## src/rtl/univ_shift_reg_pkg.sv

```systemverilog
// Shared mode encoding and burst FSM states
// for the universal shift register.
package univ_shift_reg_pkg;

  localparam logic [2:0] MODE_HOLD = 3'b000;
  localparam logic [2:0] MODE_SHL  = 3'b001;
  localparam logic [2:0] MODE_SHR  = 3'b010;
  localparam logic [2:0] MODE_ROL  = 3'b011;
  localparam logic [2:0] MODE_ROR  = 3'b100;
  localparam logic [2:0] MODE_LOAD = 3'b101;
  localparam logic [2:0] MODE_CLR  = 3'b110;
  localparam logic [2:0] MODE_RSVD = 3'b111;

  typedef enum logic [1:0] {
    ST_IDLE = 2'd0,
    ST_RUN  = 2'd1,
    ST_DONE = 2'd2
  } state_t;

endpackage

```

## src/rtl/univ_shift_reg_step_mux.sv

```systemverilog
// One-step next-value function shared by the
// single-step and burst paths.
module usr_step_mux
  import univ_shift_reg_pkg::*;
#(
  parameter int WIDTH = 8
) (
  input  logic [WIDTH-1:0] q,
  input  logic [2:0]       mode,
  input  logic             sin_lsb,
  input  logic             sin_msb,
  input  logic [WIDTH-1:0] d,
  output logic [WIDTH-1:0] q_next
);

  always_comb begin
    q_next = q;
    unique case (mode)
      MODE_HOLD: q_next = q;
      MODE_SHL:  q_next = {q[WIDTH-2:0], sin_lsb};
      MODE_SHR:  q_next = {sin_msb, q[WIDTH-1:1]};
      MODE_ROL:  q_next = {q[WIDTH-2:0], q[WIDTH-1]};
      MODE_ROR:  q_next = {q[0], q[WIDTH-1:1]};
      MODE_LOAD: q_next = d;
      MODE_CLR:  q_next = '0;
      MODE_RSVD: q_next = q;
    endcase
  end

endmodule

```

## src/rtl/univ_shift_reg.sv

```systemverilog
// Universal shift register with single-step
// operation and a counted burst-shift engine.
module univ_shift_reg
  import univ_shift_reg_pkg::*;
#(
  parameter int WIDTH = 8,
  parameter int CNT_W = $clog2(WIDTH) + 1
) (
  input  logic             clk,
  input  logic             rst,
  input  logic             en,
  input  logic [2:0]       mode,
  input  logic             sin_lsb,
  input  logic             sin_msb,
  input  logic [WIDTH-1:0] d,
  input  logic             start,
  input  logic [CNT_W-1:0] cnt,
  output logic [WIDTH-1:0] q,
  output logic             sout_msb,
  output logic             sout_lsb,
  output logic             busy,
  output logic             done
);

  state_t           state_q, state_d;
  logic [WIDTH-1:0] q_q, q_d;
  logic [CNT_W-1:0] rem_q, rem_d;
  logic [2:0]       mode_r_q, mode_r_d;
  logic [2:0]       step_mode;
  logic [WIDTH-1:0] q_step;

  // The burst replays the latched mode; idle steps use the live one.
  assign step_mode = (state_q == ST_RUN) ? mode_r_q : mode;

  usr_step_mux #(
    .WIDTH (WIDTH)
  ) u_step (
    .q       (q_q),
    .mode    (step_mode),
    .sin_lsb (sin_lsb),
    .sin_msb (sin_msb),
    .d       (d),
    .q_next  (q_step)
  );

  always_comb begin
    state_d  = state_q;
    q_d      = q_q;
    rem_d    = rem_q;
    mode_r_d = mode_r_q;
    unique case (state_q)
      ST_IDLE: begin
        if (start) begin
          mode_r_d = mode;
          rem_d    = cnt;
          state_d  = (cnt != '0) ? ST_RUN : ST_DONE;
        end else if (en) begin
          q_d = q_step;
        end
      end
      ST_RUN: begin
        q_d   = q_step;
        rem_d = rem_q - CNT_W'(1);
        if (rem_q == CNT_W'(1)) begin
          state_d = ST_DONE;
        end
      end
      ST_DONE: begin
        state_d = ST_IDLE;
      end
      default: begin
        state_d = ST_IDLE;
      end
    endcase
  end

  always_ff @(posedge clk) begin
    if (rst) begin
      state_q  <= ST_IDLE;
      q_q      <= '0;
      rem_q    <= '0;
      mode_r_q <= MODE_HOLD;
    end else begin
      state_q  <= state_d;
      q_q      <= q_d;
      rem_q    <= rem_d;
      mode_r_q <= mode_r_d;
    end
  end

  assign q        = q_q;
  assign sout_msb = q_q[WIDTH-1];
  assign sout_lsb = q_q[0];
  assign busy     = (state_q == ST_RUN);
  assign done     = (state_q == ST_DONE);

endmodule

```

## config.mk

```make
export PLATFORM = ihp-sg13g2
export DESIGN_NAME = univ_shift_reg
export DESIGN_NICKNAME = d
export VERILOG_FILES = /design/src/rtl/univ_shift_reg_pkg.sv /design/src/rtl/univ_shift_reg_step_mux.sv /design/src/rtl/univ_shift_reg.sv
export SDC_FILE = /design/constraint.sdc
export NUM_CORES = 1
export LEC_CHECK = 0
export BUFFER_PORTS_ARGS = -buffer_cell sg13g2_buf_4
export CORE_UTILIZATION = 50
export CTS_CLUSTER_SIZE = 4
export DETAILED_ROUTE_END_ITERATION = 10
export PLACE_DENSITY = 0.75
export SKIP_LAST_GASP = 1
export SLEW_MARGIN = 10
export SYNTH_ARGS = -nofsm -noshare
export SYNTH_HDL_FRONTEND = slang
export SYNTH_SLANG_ARGS = --single-unit
```

## constraint.sdc

```tcl
create_clock -name clk -period 1.6 [get_ports clk]
set_clock_uncertainty 0.05 [all_clocks]
set_input_delay 0.08 -clock clk [delete_from_list [all_inputs] [get_ports clk]]
set_output_delay 0.08 -clock clk [all_outputs]
set_load 0.1 [all_outputs]
```

---- Word level (Yosys, flattened, before mapping) ----
Index checks and enable logic that the tools add are counted.
word-level totals
  register bits ........................... 17
  bits in latches ......................... 0
  memory bits (writable) .................. 0
  memory bits (read-only) ................. 0
  input port bits ......................... 21
  output and inout port bits .............. 12
  logic and storage cells ................. 39
  memories ................................ 0
cells by class
  add/subtract/negate cells ............... 1
  multipliers ............................. 0
  divide/modulo/power cells ............... 0
  $lt $le $gt $ge ......................... 0
  equal/unequal tests ..................... 14
  shift operators ......................... 0
  muxes and demuxes ....................... 11
  bitwise operators ....................... 0
  reductions and logical operators ........ 9
operators with widths
  operator                                                                  count
  8-bit one-hot mux with 7 select lines                                     1
  8-bit two-way mux                                                         2
  8-bit one-hot mux with 2 select lines                                     1
  3-bit equality test (second input constant)                               4
  4-bit one-hot mux with 2 select lines                                     1
  3-bit by 2-bit equality test with 1-bit output (second input constant)    2
  2-bit two-way mux                                                         3
  2-bit inequality test (second input constant)                             3
  2-bit AND reduction                                                       3
  4-bit by 1-bit equality test with 1-bit output (second input constant)    1
  4-bit two-way mux                                                         1
  2-bit one-hot mux with 2 select lines                                     1
  4-bit nonzero test                                                        1
  4-bit by 1-bit subtractor with 4-bit output (second input constant)       1
  3-bit by 1-bit equality test with 1-bit output (second input constant)    1
  3-bit zero test                                                           1
  3-bit two-way mux                                                         1
  3-bit AND reduction                                                       1
  2-bit by 1-bit equality test with 1-bit output (second input constant)    1
  2-bit equality test (second input constant)                               1
  2-bit zero test                                                           1
  2-bit by 1-bit inequality test with 1-bit output (second input constant)  1
  2-bit nonzero test                                                        1
  2-bit OR reduction                                                        1

---- Longest topological paths before layout ----
Gate-level depths: netlist (run 1).
  word-level depth ........................ 8
  mapped depth ............................ 9
  mapped depth without buffers ............ 6

---- Cells and area by module ----
From an unflattened synthesis (run 1), not the netlist that was laid out.
second synthesis, totals
  cells, all modules ...................... 170
  area total of the unflattened synthesis .. 2,586.8 um2
by module, submodules not included
  module          times used  cells an instance  area an instance (um2)  seq. area each (um2)
  univ_shift_reg  1           105                1,830.7                 832.8
  usr_step_mux    1           65                 756.1                   0.0

---- Least setup slack after synthesis (run 1) ----
OpenSTA, ideal clock, no wires.
  path type ............................... reg-to-reg
  start point ............................. reg state_q[1]
  end point ............................... reg q_q[5], in the netlist q[5]
  setup time .............................. 0.133 ns
  arrival ................................. 1.214 ns
  data required time ...................... 1.417 ns
  setup slack ............................. 0.203 ns
  stages on the path, launching flop included .. 8
  buffers on the path ..................... 1
  clock period less this slack ............ 1.397 ns
  cell sequence ........................... dfrbpq_1 -> nand2b_2 -> buf_8 -> inv_1 -> nor2_1 -> nor3_2 -> a221oi_1 -> nor3_1
on the way
  word-level cells in the longest chain between the ends .. 8
  elaborated cells on any way between the ends .. 20
  classes of those cells .................. eq/ne: 10; mux: 5; reduce/logical: 5
RTL lines
  element                                                 RTL line                       text
  from (decl)                                             univ_shift_reg.sv:25           state_t state_q, state_d;
  from (signal assigned)                                  univ_shift_reg.sv:84           state_q <= state_d;
  2-bit by 1-bit equality test with 1-bit output (*)      n/a
  net busy                                                univ_shift_reg.sv:21           output logic busy,
  3-bit two-way mux                                       univ_shift_reg.sv:33           assign step_mode = (state_q == ST_RUN) ? mode_r_q : mode;
  3-bit equality test or 3-bit zero test (tied branches)  univ_shift_reg_step_mux.sv:18  unique case (mode)
  2-bit OR reduction (no line)                            n/a
  8-bit one-hot mux with 7 select lines                   univ_shift_reg_step_mux.sv:18
  8-bit two-way mux                                       univ_shift_reg.sv:57           end else if (en) begin
  8-bit two-way mux                                       univ_shift_reg.sv:53           if (start) begin
  8-bit one-hot mux with 2 select lines                   univ_shift_reg.sv:51           unique case (state_q)
  to (signal assigned)                                    univ_shift_reg.sv:85           q_q <= q_d;
  to (decl)                                               univ_shift_reg.sv:26           logic [WIDTH-1:0] q_q, q_d;
Mark *: on every way through the listed nets, which the timed path passes. The rest lies on a longest branch. The select of a mux whose other input is x is not followed.
A chain may end at the register's enable or synchronous reset.

---- Worst setup path after layout (run 1) ----
  start point ............................. reg state_q[0]
  end point ............................... reg q_q[3], in the netlist q[3]
on the way
  word-level cells in the longest chain between the ends .. 8
  elaborated cells on any way between the ends .. 20
  classes of those cells .................. eq/ne: 10; mux: 5; reduce/logical: 5
RTL lines
  element                                                 RTL line
  2-bit by 1-bit equality test with 1-bit output          univ_shift_reg.sv:33, univ_shift_reg.sv:51
  3-bit two-way mux                                       univ_shift_reg.sv:33
  3-bit equality test or 3-bit zero test (tied branches)  univ_shift_reg_step_mux.sv:18
  2-bit OR reduction (no line)                            n/a
  8-bit one-hot mux with 7 select lines                   univ_shift_reg_step_mux.sv:18
  8-bit two-way mux                                       univ_shift_reg.sv:57
  8-bit two-way mux                                       univ_shift_reg.sv:53
  8-bit one-hot mux with 2 select lines                   univ_shift_reg.sv:51
Parallel ways exist; a longest one is shown, timed or not. The select of a mux whose other input is x is not followed.

==> impl_metrics.ini, run 1 <==
[critical_path]
cp-end-kind = register
path_buf_inv = 1
critPathKind = register to register
path_cells = nand2b_2 -> mux2_1 -> buf_1 -> nand3_1 -> o21ai_1 -> a221oi_1 -> nor3_1
start_kind = register
worst-endpoint-required_ns = 1.61
critPathArrivalTime_ns = 1.47
r2r_setup_slack_ns = 0.14
cp_max_fo = 8
r2r_cells = 7
cpMaxStageDelayCell = dfrbpq_1
cp_slowest_stage_delay_ns = 0.27
crit_family = simple AND/OR/NAND/NOR gates
cp_num_cells = 7

[drt]
metal2Wirelength_mm = 2.58
wl_per_cell_um = 20.7
drt-initial-drc-count = 106
wl_metal3_mm = 1.79
vias = 1220
detail-route-antenna-nets = 0
dr.pass1.iters = 4
wirelength_mm = 4.50
drc_errors = 0
viasPerCell = 5.62
dr_wl_metal4_um = 130

[global_route]
grt_first_pass_wirelength_mm = 7.34
antenna_found_initial = 0
grt_usage_pct = 6.27
grt_overflow_total = 0
first_global_vias = 1214
grt_max_degree = 9

[cts]
clock_sinks = 17
cts_hold_buffers = 1
post-cts-setup-buffers = 0
cts_tree = built
clock_latency_ns = 0.19
cts_buffers = 5
cts.clk_slew.worst_paths_ns = 0.06
clock_path_buffers = 2
root_buffer = buf_2
htree_levels = 2
cts_resized = 0

[synthesis]
yosysWarningCount = 1
syn_inst = 163
yosys.area.top_type_share_pct = 37.0
synth_commonest_cells = nor2_1 (24), dfrbpq_1 (17), inv_1 (17), nor3_1 (15), a21oi_1 (12)
mappedNetlistArea_mm2 = 0.00225
synth.area.top_cells = dfrbpq_1 (37%), nor2_1 (7.7%), nor3_1 (6.1%)
ys_ff_latch = 17
synth-seq-area-share_pct = 37.0
ys_types = 29
synth_flop_cell = dfrbpq_1
avgSynthCellArea_um2 = 13.8
yosysMostFrequentCell = nor2_1
synth_top_cell_by_area = dfrbpq_1

[min_path]
hp-class = primary input to register
hold_path_depth = 4

[sta]
fin_crit_sh_pct = 91.2
setup_ws_ns = 0.142
min_period_ns = 1.46
slew_violations = 0
setup_tns_ns = 0
drv_fanout = 0
final_hold_viol_count = 0
setup_violations = 0
fmax_mhz = 686
worstMarginPinSlew_ns = 0.277
slew_headroom_pct = 89.0
rsz0062_at_grt = false

[layout]
nFillCells = 222
multiInputGateArea_mm2 = 0.00117
ff_latch_area_um2 = 833
antennaDiodeCount = 0
syn_to_final_growth_pct = 26.1
drive_above_1_share_pct = 18.9
fin_nets = 237
fin_util_pct = 66.1
stdcell_area_mm2 = 0.00283

[placed_design]
numPortBuffers = 32
place_hpwl_mm = 3.65
dpl_cell_area_mm2 = 0.00276
gp_congestion = 0.480
dpl_worst_slack_ns = 0.189

[floorplan]
tap_cells = 0
die_h_um = 102
rows = 17
pin_count = 33
die_w_um = 102
start_util_pct = 52.4
core_area_mm2 = 0.00429
die_area_mm2 = 0.0104

[job]
max_cap_viol_count = 0

[power_and_ir_drop]
power_mw = 1.36
powerDensity_mw_per_mm2 = 481
ir_drop_mv = 2.87
p_leak_nw = 109

[status]
outcome = complete, no violations
==> logic make-up (layout without fill, tap and decap cells) <==
group | count (synthesis) | after routing | share of synthesized area (%)
xor+xnor | 3 | 3 | 1.94
compound gates | 34 | 34 | 16.0
buf+inv | 30 | 68 | 10.6
flops | 17 | 17 | 37.0
mux | 8 | 8 | 6.54
simple gates | 70 | 70 | 27.6
other cells | 1 | 17 | 0.323
==> layer usage <==
metal / up-vias / share of wire [%] / global-route usage (%)
Metal1: 660 / - / -
Metal2: 529 / 57 / 17.6
Metal3: 31 / 40 / 8.74
Metal4: 0 / 2.9 / 0
Metal5: - / 0 / 0
==> cells in the final DEF (no fill, tap or decap) <==
cell / count
nor2_1: 24
tiehi: 17
nand3b_1: 1
buf_2: 5
nor3_2: 2
o21ai_1: 11
nand2b_2: 1
nor3_1: 15
and2_1: 1
a21o_1: 1
xor2_1: 3
nand3_1: 7
a21oi_1: 12
a221oi_1: 8
mux2_2: 1
buf_4: 32
nor4_1: 4
dfrbpq_1: 17
or2_1: 1
dlygate4sd3_1: 1
nand2b_1: 1
buf_1: 10
inv_1: 20
a22oi_1: 2
nor2b_1: 6
mux2_1: 7
or3_1: 1
and3_1: 1
nand2_1: 5
==> registers in the layout, indices dropped and copies added (netlist names) <==
| signal | cells |
|---|---|
| mode_r_q | 3 |
| q | 8 |
| rem_q | 4 |
| state_q | 2 |
==> layout make-up <==
| cell class | instances | area share, % |
|---|---|---|
| multi-input combinational | 115 | 41.3 |
| clock inverter | 3 | 0.576 |
| timing repair buffer | 43 | 19.5 |
| tie | 17 | 4.35 |
| sequential | 17 | 29.4 |
| clock buffer | 5 | 1.60 |
| inverter | 17 | 3.27 |
==> final timing paths <==
kind	from	end
worst max register to register	state_q[0]	q[3]
worst min-delay path	cnt[1]	state_q[1]
worst max-delay path	state_q[0]	q[3]
worst min register to register	rem_q[3]	rem_q[3]
==> metrics by stage <==
step | hold slack [ns] | cells
6_report | 0.0827 | 217
5_1_grt | 0.0832 | 217
2_1_floorplan | 0.195 | 179
3_3_place_gp | 0.186 | 208
3_5_place_dp | 0.187 | 208
4_1_cts | 0.0799 | 217
==> worst register-to-register path: stages, from the launching register on <==
cell and delay (ns):
dfrbpq_1 0.27, nand2b_2 0.18, mux2_1 0.23, buf_1 0.18, nand3_1 0.11, o21ai_1 0.06, a221oi_1 0.12, nor3_1 0.13
==> report_power, final <==
part / internal (mW) / total (mW) / switching [mW]
logic: 0.173 / 0.496 / 0.323
registers: 0.651 / 0.696 / 0.0455
clock network: 0.0678 / 0.171 / 0.103
No activity file was read; power rests on OpenSTA's default activity.
==> run 2, diff against run 1 <==
--- a/config.mk
+++ b/config.mk
@@ -9,7 +9,9 @@
 export CORE_UTILIZATION = 50
 export CTS_CLUSTER_SIZE = 4
 export DETAILED_ROUTE_END_ITERATION = 10
+export HOLD_SLACK_MARGIN = 0.15
 export PLACE_DENSITY = 0.75
+export RECOVER_POWER = 50
 export SKIP_LAST_GASP = 1
 export SLEW_MARGIN = 10
 export SYNTH_ARGS = -nofsm -noshare
==> run 2 against run 1 <==
Via count grew 4.0%. Largest power group unchanged. Sequential cell count is the same. Critical path depth is the same. Register-to-register slack better by 0.02 ns. Fmax is 1.4% higher. Non-clock buffer count up 10. First-iteration DRC count is 39% higher. Count of clock-buffer cells in the layout stayed put. Critical path type unchanged. Global-route usage grew 0.27 points. Die area did not move.
==> impl_metrics.ini, run 2 (synthesized netlist as in run 1, its figures left out) <==
[critical_path]
cpMaxStageDelayCell = mux2_1
path_buf_inv = 1
startpoint = state_q[1]
crit_family = simple AND/OR/NAND/NOR gates
path_cells = nand2b_2 -> mux2_1 -> buf_1 -> nand3_1 -> o21ai_1 -> a221oi_1 -> nor3_1
cp-end-kind = register
critPathArrivalTime_ns = 1.45
rr_startpoint = state_q[1]
worst-endpoint-required_ns = 1.61
cp_max_fo = 8
cp_slowest_stage_delay_ns = 0.23
critPathKind = register to register
start_kind = register

[cts]
cts.clk_slew.worst_paths_ns = 0.06
root_buffer = buf_2
cts_resized = 0
clock_latency_ns = 0.19
cts_buffers = 5
cts_tree = built
cts_hold_buffers = 11
htree_levels = 2
post-cts-setup-buffers = 0
clock_path_buffers = 2
clock_sinks = 17

[sta]
final_hold_viol_count = 0
setup_violations = 0
drv_fanout = 0
fmax_mhz = 695
worstMarginPinSlew_ns = 0.429
slew_headroom_pct = 82.9
min_period_ns = 1.44
rsz0062_at_grt = false
slew_violations = 0
fin_crit_sh_pct = 89.9
whs_ns = 0.166
setup_tns_ns = 0

[floorplan]
die_w_um = 102
rows = 17
tap_cells = 0
pin_count = 33
core_area_mm2 = 0.00429
die_h_um = 102
die_area_mm2 = 0.0104
start_util_pct = 52.4

[status]
outcome = complete, no violations

[drt]
wl_metal3_mm = 1.81
detail-route-antenna-nets = 0
metal2Wirelength_mm = 2.70
vias = 1269
dr.pass1.iters = 4
drc_errors = 0
wirelength_mm = 4.71
wl_per_cell_um = 20.8
viasPerCell = 5.59
dr_wl_metal4_um = 207
drt-initial-drc-count = 147

[placed_design]
numPortBuffers = 32
dpl_cell_area_mm2 = 0.00276
place_hpwl_mm = 3.65
gp_congestion = 0.480

[global_route]
first_global_vias = 1259
antenna_found_initial = 0
grt_usage_pct = 6.54
grt_overflow_total = 0
grt_max_degree = 9
grt_first_pass_wirelength_mm = 7.64

[layout]
syn_to_final_growth_pct = 29.8
antennaDiodeCount = 0
final_common_cell = nor2_1
stdcell_area_mm2 = 0.00292
mostFrequentLayoutCells = nor2_1 (24), buf_4 (21), buf_1 (21)
largest_reg_flops = 8
drive_above_1_share_pct = 13.2
fin_nets = 247

[power_and_ir_drop]
pwr-share-clk_pct = 12.6
net-switching-power_mw = 0.472
powerDensity_mw_per_mm2 = 463
p_leak_nw = 103
switching_share_pct = 34.9
ir_drop_mv = 2.97
p_seq_share_pct = 51.4
p_comb_share_pct = 36.0
p_int_mw = 0.879

[job]
max_cap_viol_count = 0

[min_path]
hp-class = primary input to register
min-delay-start = d[1]
==> run 2: cell count changes in the layout (fill, tap and decap cells not counted), sizes merged <==
cell         previous run  this run
dlygate4sd3             1        11
==> run 2: per-stage QoR <==
stage / util [%] / setup WS [ns] / cells / power (mW)
after floorplan: - / 0.203 / 179 / 1.08
after global placement: 64.3 / 0.249 / 208 / 1.19
after detailed placement: 64.3 / 0.189 / 208 / 1.20
after CTS: 69.9 / 0.163 / 227 / 1.38
after global routing: 68.0 / 0.00271 / 227 / 1.42
final: 68.0 / 0.161 / 227 / 1.35
==> run 2: final timing paths <==
path / endpoint / slack, ns / cells after the start
hold reg to reg: rem_q[3] / 0.28 / 2
setup reg to reg: q[3] / 0.16 / 7
setup / recovery: q[3] / 0.16 / 7
hold / removal: q[1] / 0.17 / 5
==> run 2: routing by layer <==
layer	global-route usage [%]	vias up	part of all wire [%]
Metal5	0	-	0
Metal4	0	0	4.4
Metal1	-	680	-
Metal3	8.87	47	38
Metal2	18.7	542	57
==> run 2: power groups by stage <==
stage / Sequential [mW] / Clock, mW / Combinational, mW
floorplan: 0.799 / 0 / 0.282
global placement: 0.703 / 0 / 0.486
detailed placement: 0.706 / 0 / 0.492
CTS: 0.696 / 0.173 / 0.513
global route: 0.702 / 0.191 / 0.523
finish: 0.694 / 0.171 / 0.487
==> run 2: layout make-up <==
cell class                 instances  area, µm²
sequential                        17        833
multi-input combinational        115       1170
timing repair buffer              53        637
clock buffer                       5       45.4
fill                             219       1370
inverter                          17       92.5
tie                               17        123
clock inverter                     3       16.3
==> run 2: worst min-delay path, stage by stage <==
cell	delay (ns)
buf_4	0.06
nand3_1	0.03
o21ai_1	0.04
a221oi_1	0.10
nor3_1	0.06
==> run 3, diff against run 2 <==
--- a/config.mk
+++ b/config.mk
@@ -6,10 +6,12 @@
 export NUM_CORES = 1
 export LEC_CHECK = 0
 export BUFFER_PORTS_ARGS = -buffer_cell sg13g2_buf_4
+export CORE_MARGIN = 20
 export CORE_UTILIZATION = 50
 export CTS_CLUSTER_SIZE = 4
 export DETAILED_ROUTE_END_ITERATION = 10
 export HOLD_SLACK_MARGIN = 0.15
+export MAX_ROUTING_LAYER = Metal4
 export PLACE_DENSITY = 0.75
 export RECOVER_POWER = 50
 export SKIP_LAST_GASP = 1
==> run 3 against run 2 <==
Combinational power is 3% higher. Critical endpoint is now q[0]. Critical path depth stayed put. Cell count is 2.2% higher. Die area is 10% higher. Count of clock-buffer cells in the layout stayed put.
==> impl_metrics.ini, run 3 (synthesized netlist as in run 1, its figures left out) <==
[job]
max_cap_viol_count = 0

[floorplan]
die_w_um = 107
die_h_um = 107
rows = 17
pin_count = 33
start_util_pct = 52.4
die_area_mm2 = 0.0115
core_area_mm2 = 0.00429
tap_cells = 0

[layout]
fin_nets = 252
antennaDiodeCount = 0
final_cell_count_no_fill = 232
fin_util_pct = 70.1
final_common_cell = nor2_1
largest_reg_flops = 8
stdcell_area_mm2 = 0.00301
drive_above_1_share_pct = 12.9
mostFrequentLayoutCells = nor2_1 (24), buf_1 (21), inv_1 (20), buf_4 (20)
syn_to_final_growth_pct = 33.7

[power_and_ir_drop]
net-switching-power_mw = 0.482
switching_share_pct = 35.1
ir_drop_mv = 3.24
p_int_mw = 0.889
p_leak_nw = 99.3
p_seq_share_pct = 50.8
p_comb_share_pct = 36.5
pwr-share-clk_pct = 12.7
powerDensity_mw_per_mm2 = 456
power_mw = 1.37

[global_route]
grt_overflow_total = 0
grt_usage_pct = 9.11
antenna_found_initial = 0
grt_first_pass_wirelength_mm = 8.16
grt_max_degree = 9
first_global_vias = 1291

[cts]
post-cts-setup-buffers = 0
cts.clk_slew.worst_paths_ns = 0.06
cts_buffers = 5
cts_hold_buffers = 15
clock_path_buffers = 2
htree_levels = 2
clock_sinks = 17
clock_latency_ns = 0.19
cts_tree = built
cts_resized = 0
root_buffer = buf_2

[critical_path]
timing.rr.end = q[0]
path_buf_inv = 1
rr_startpoint = state_q[1]
r2r_setup_slack_ns = 0.19
cp_max_fo = 8
cp-end-kind = register
path_cells = nand2b_2 -> buf_1 -> mux2_1 -> nor3_2 -> or2_1 -> a221oi_1 -> nor3_1
critPathKind = register to register
cp_slowest_stage_delay_ns = 0.25
cpMaxStageDelayCell = dfrbpq_1
r2r_cells = 7
critPathArrivalTime_ns = 1.42
crit_family = simple AND/OR/NAND/NOR gates
worst-endpoint-required_ns = 1.61
start_kind = register

[sta]
drv_fanout = 0
final_hold_viol_count = 0
whs_ns = 0.167
setup_ws_ns = 0.188
slew_headroom_pct = 82.5
worstMarginPinSlew_ns = 0.438
setup_tns_ns = 0
slew_violations = 0
fin_crit_sh_pct = 88.2
min_period_ns = 1.41
setup_violations = 0
rsz0062_at_grt = false
fmax_mhz = 708

[placed_design]
place_hpwl_mm = 3.89
dp.cells = 209
gp_congestion = 0.580
numPortBuffers = 32
dpl_cell_area_mm2 = 0.00278
dpl_worst_slack_ns = 0.209

[drt]
wl_per_cell_um = 21.4
drc_errors = 0
viasPerCell = 5.77
detail-route-antenna-nets = 0
drt-initial-drc-count = 96
wirelength_mm = 4.97
vias = 1338
dr.pass1.iters = 4

[status]
outcome = complete, no violations

[min_path]
hold_path_end = q[1]
hold_path_depth = 5
min-delay-start = d[1]
hp-class = primary input to register
-- run 3: cell count changes in the layout (fill, tap and decap cells not counted) --
cell / before / now
buf_4: 21 / 20
buf_8: 0 / 1
dlygate4sd2_1: 0 / 1
dlygate4sd3_1: 11 / 15
-- run 3: worst max-delay path by stage --
stage | start | end | slack (ns) | depth (start not counted)
3_5_place_dp | state_q[0] | q[0] | 0.21 | 7
2_1_floorplan | state_q[1] | q[5] | 0.20 | 7
4_1_cts | state_q[1] | q[0] | 0.19 | 7
5_1_grt | state_q[0] | q[1] | 0.08 | 7
3_3_place_gp | state_q[0] | q[7] | 0.29 | 6
6_report | state_q[1] | q[0] | 0.19 | 7
-- run 3: layout make-up --
class / count / area (µm²)
inverters: 17 / 92.5
multi-input cells: 115 / 1170
clock inverters: 3 / 16.3
fillers: 219 / 1280
flip-flops and latches: 17 / 833
repair buffers: 58 / 726
tie cells: 17 / 123
clock buffers: 5 / 45.4
-- run 3: worst min-delay path, cell delays in order --
cell	delay, ns
buf_4	0.06
nand3_1	0.03
o21ai_1	0.06
a221oi_1	0.10
nor3_1	0.05
-- run 3: layer usage --
layer | wire length [µm] | track usage (%) | part of all wire [%]
Metal2 | 2710 | 18.3 | 55
Metal3 | 1970 | 9.05 | 40
Metal4 | 289 | 0 | 5.8
Metal5 | 0 | - | 0
-- run 3: power by group through the flow --
| stage | registers, mW | clock network, mW | logic [mW] |
|---|---|---|---|
| 6_report | 0.696 | 0.175 | 0.501 |
| 2_1_floorplan | 0.799 | 0 | 0.282 |
| 4_1_cts | 0.698 | 0.179 | 0.528 |
| 3_3_place_gp | 0.705 | 0 | 0.492 |
| 3_5_place_dp | 0.708 | 0 | 0.501 |
| 5_1_grt | 0.702 | 0.200 | 0.537 |
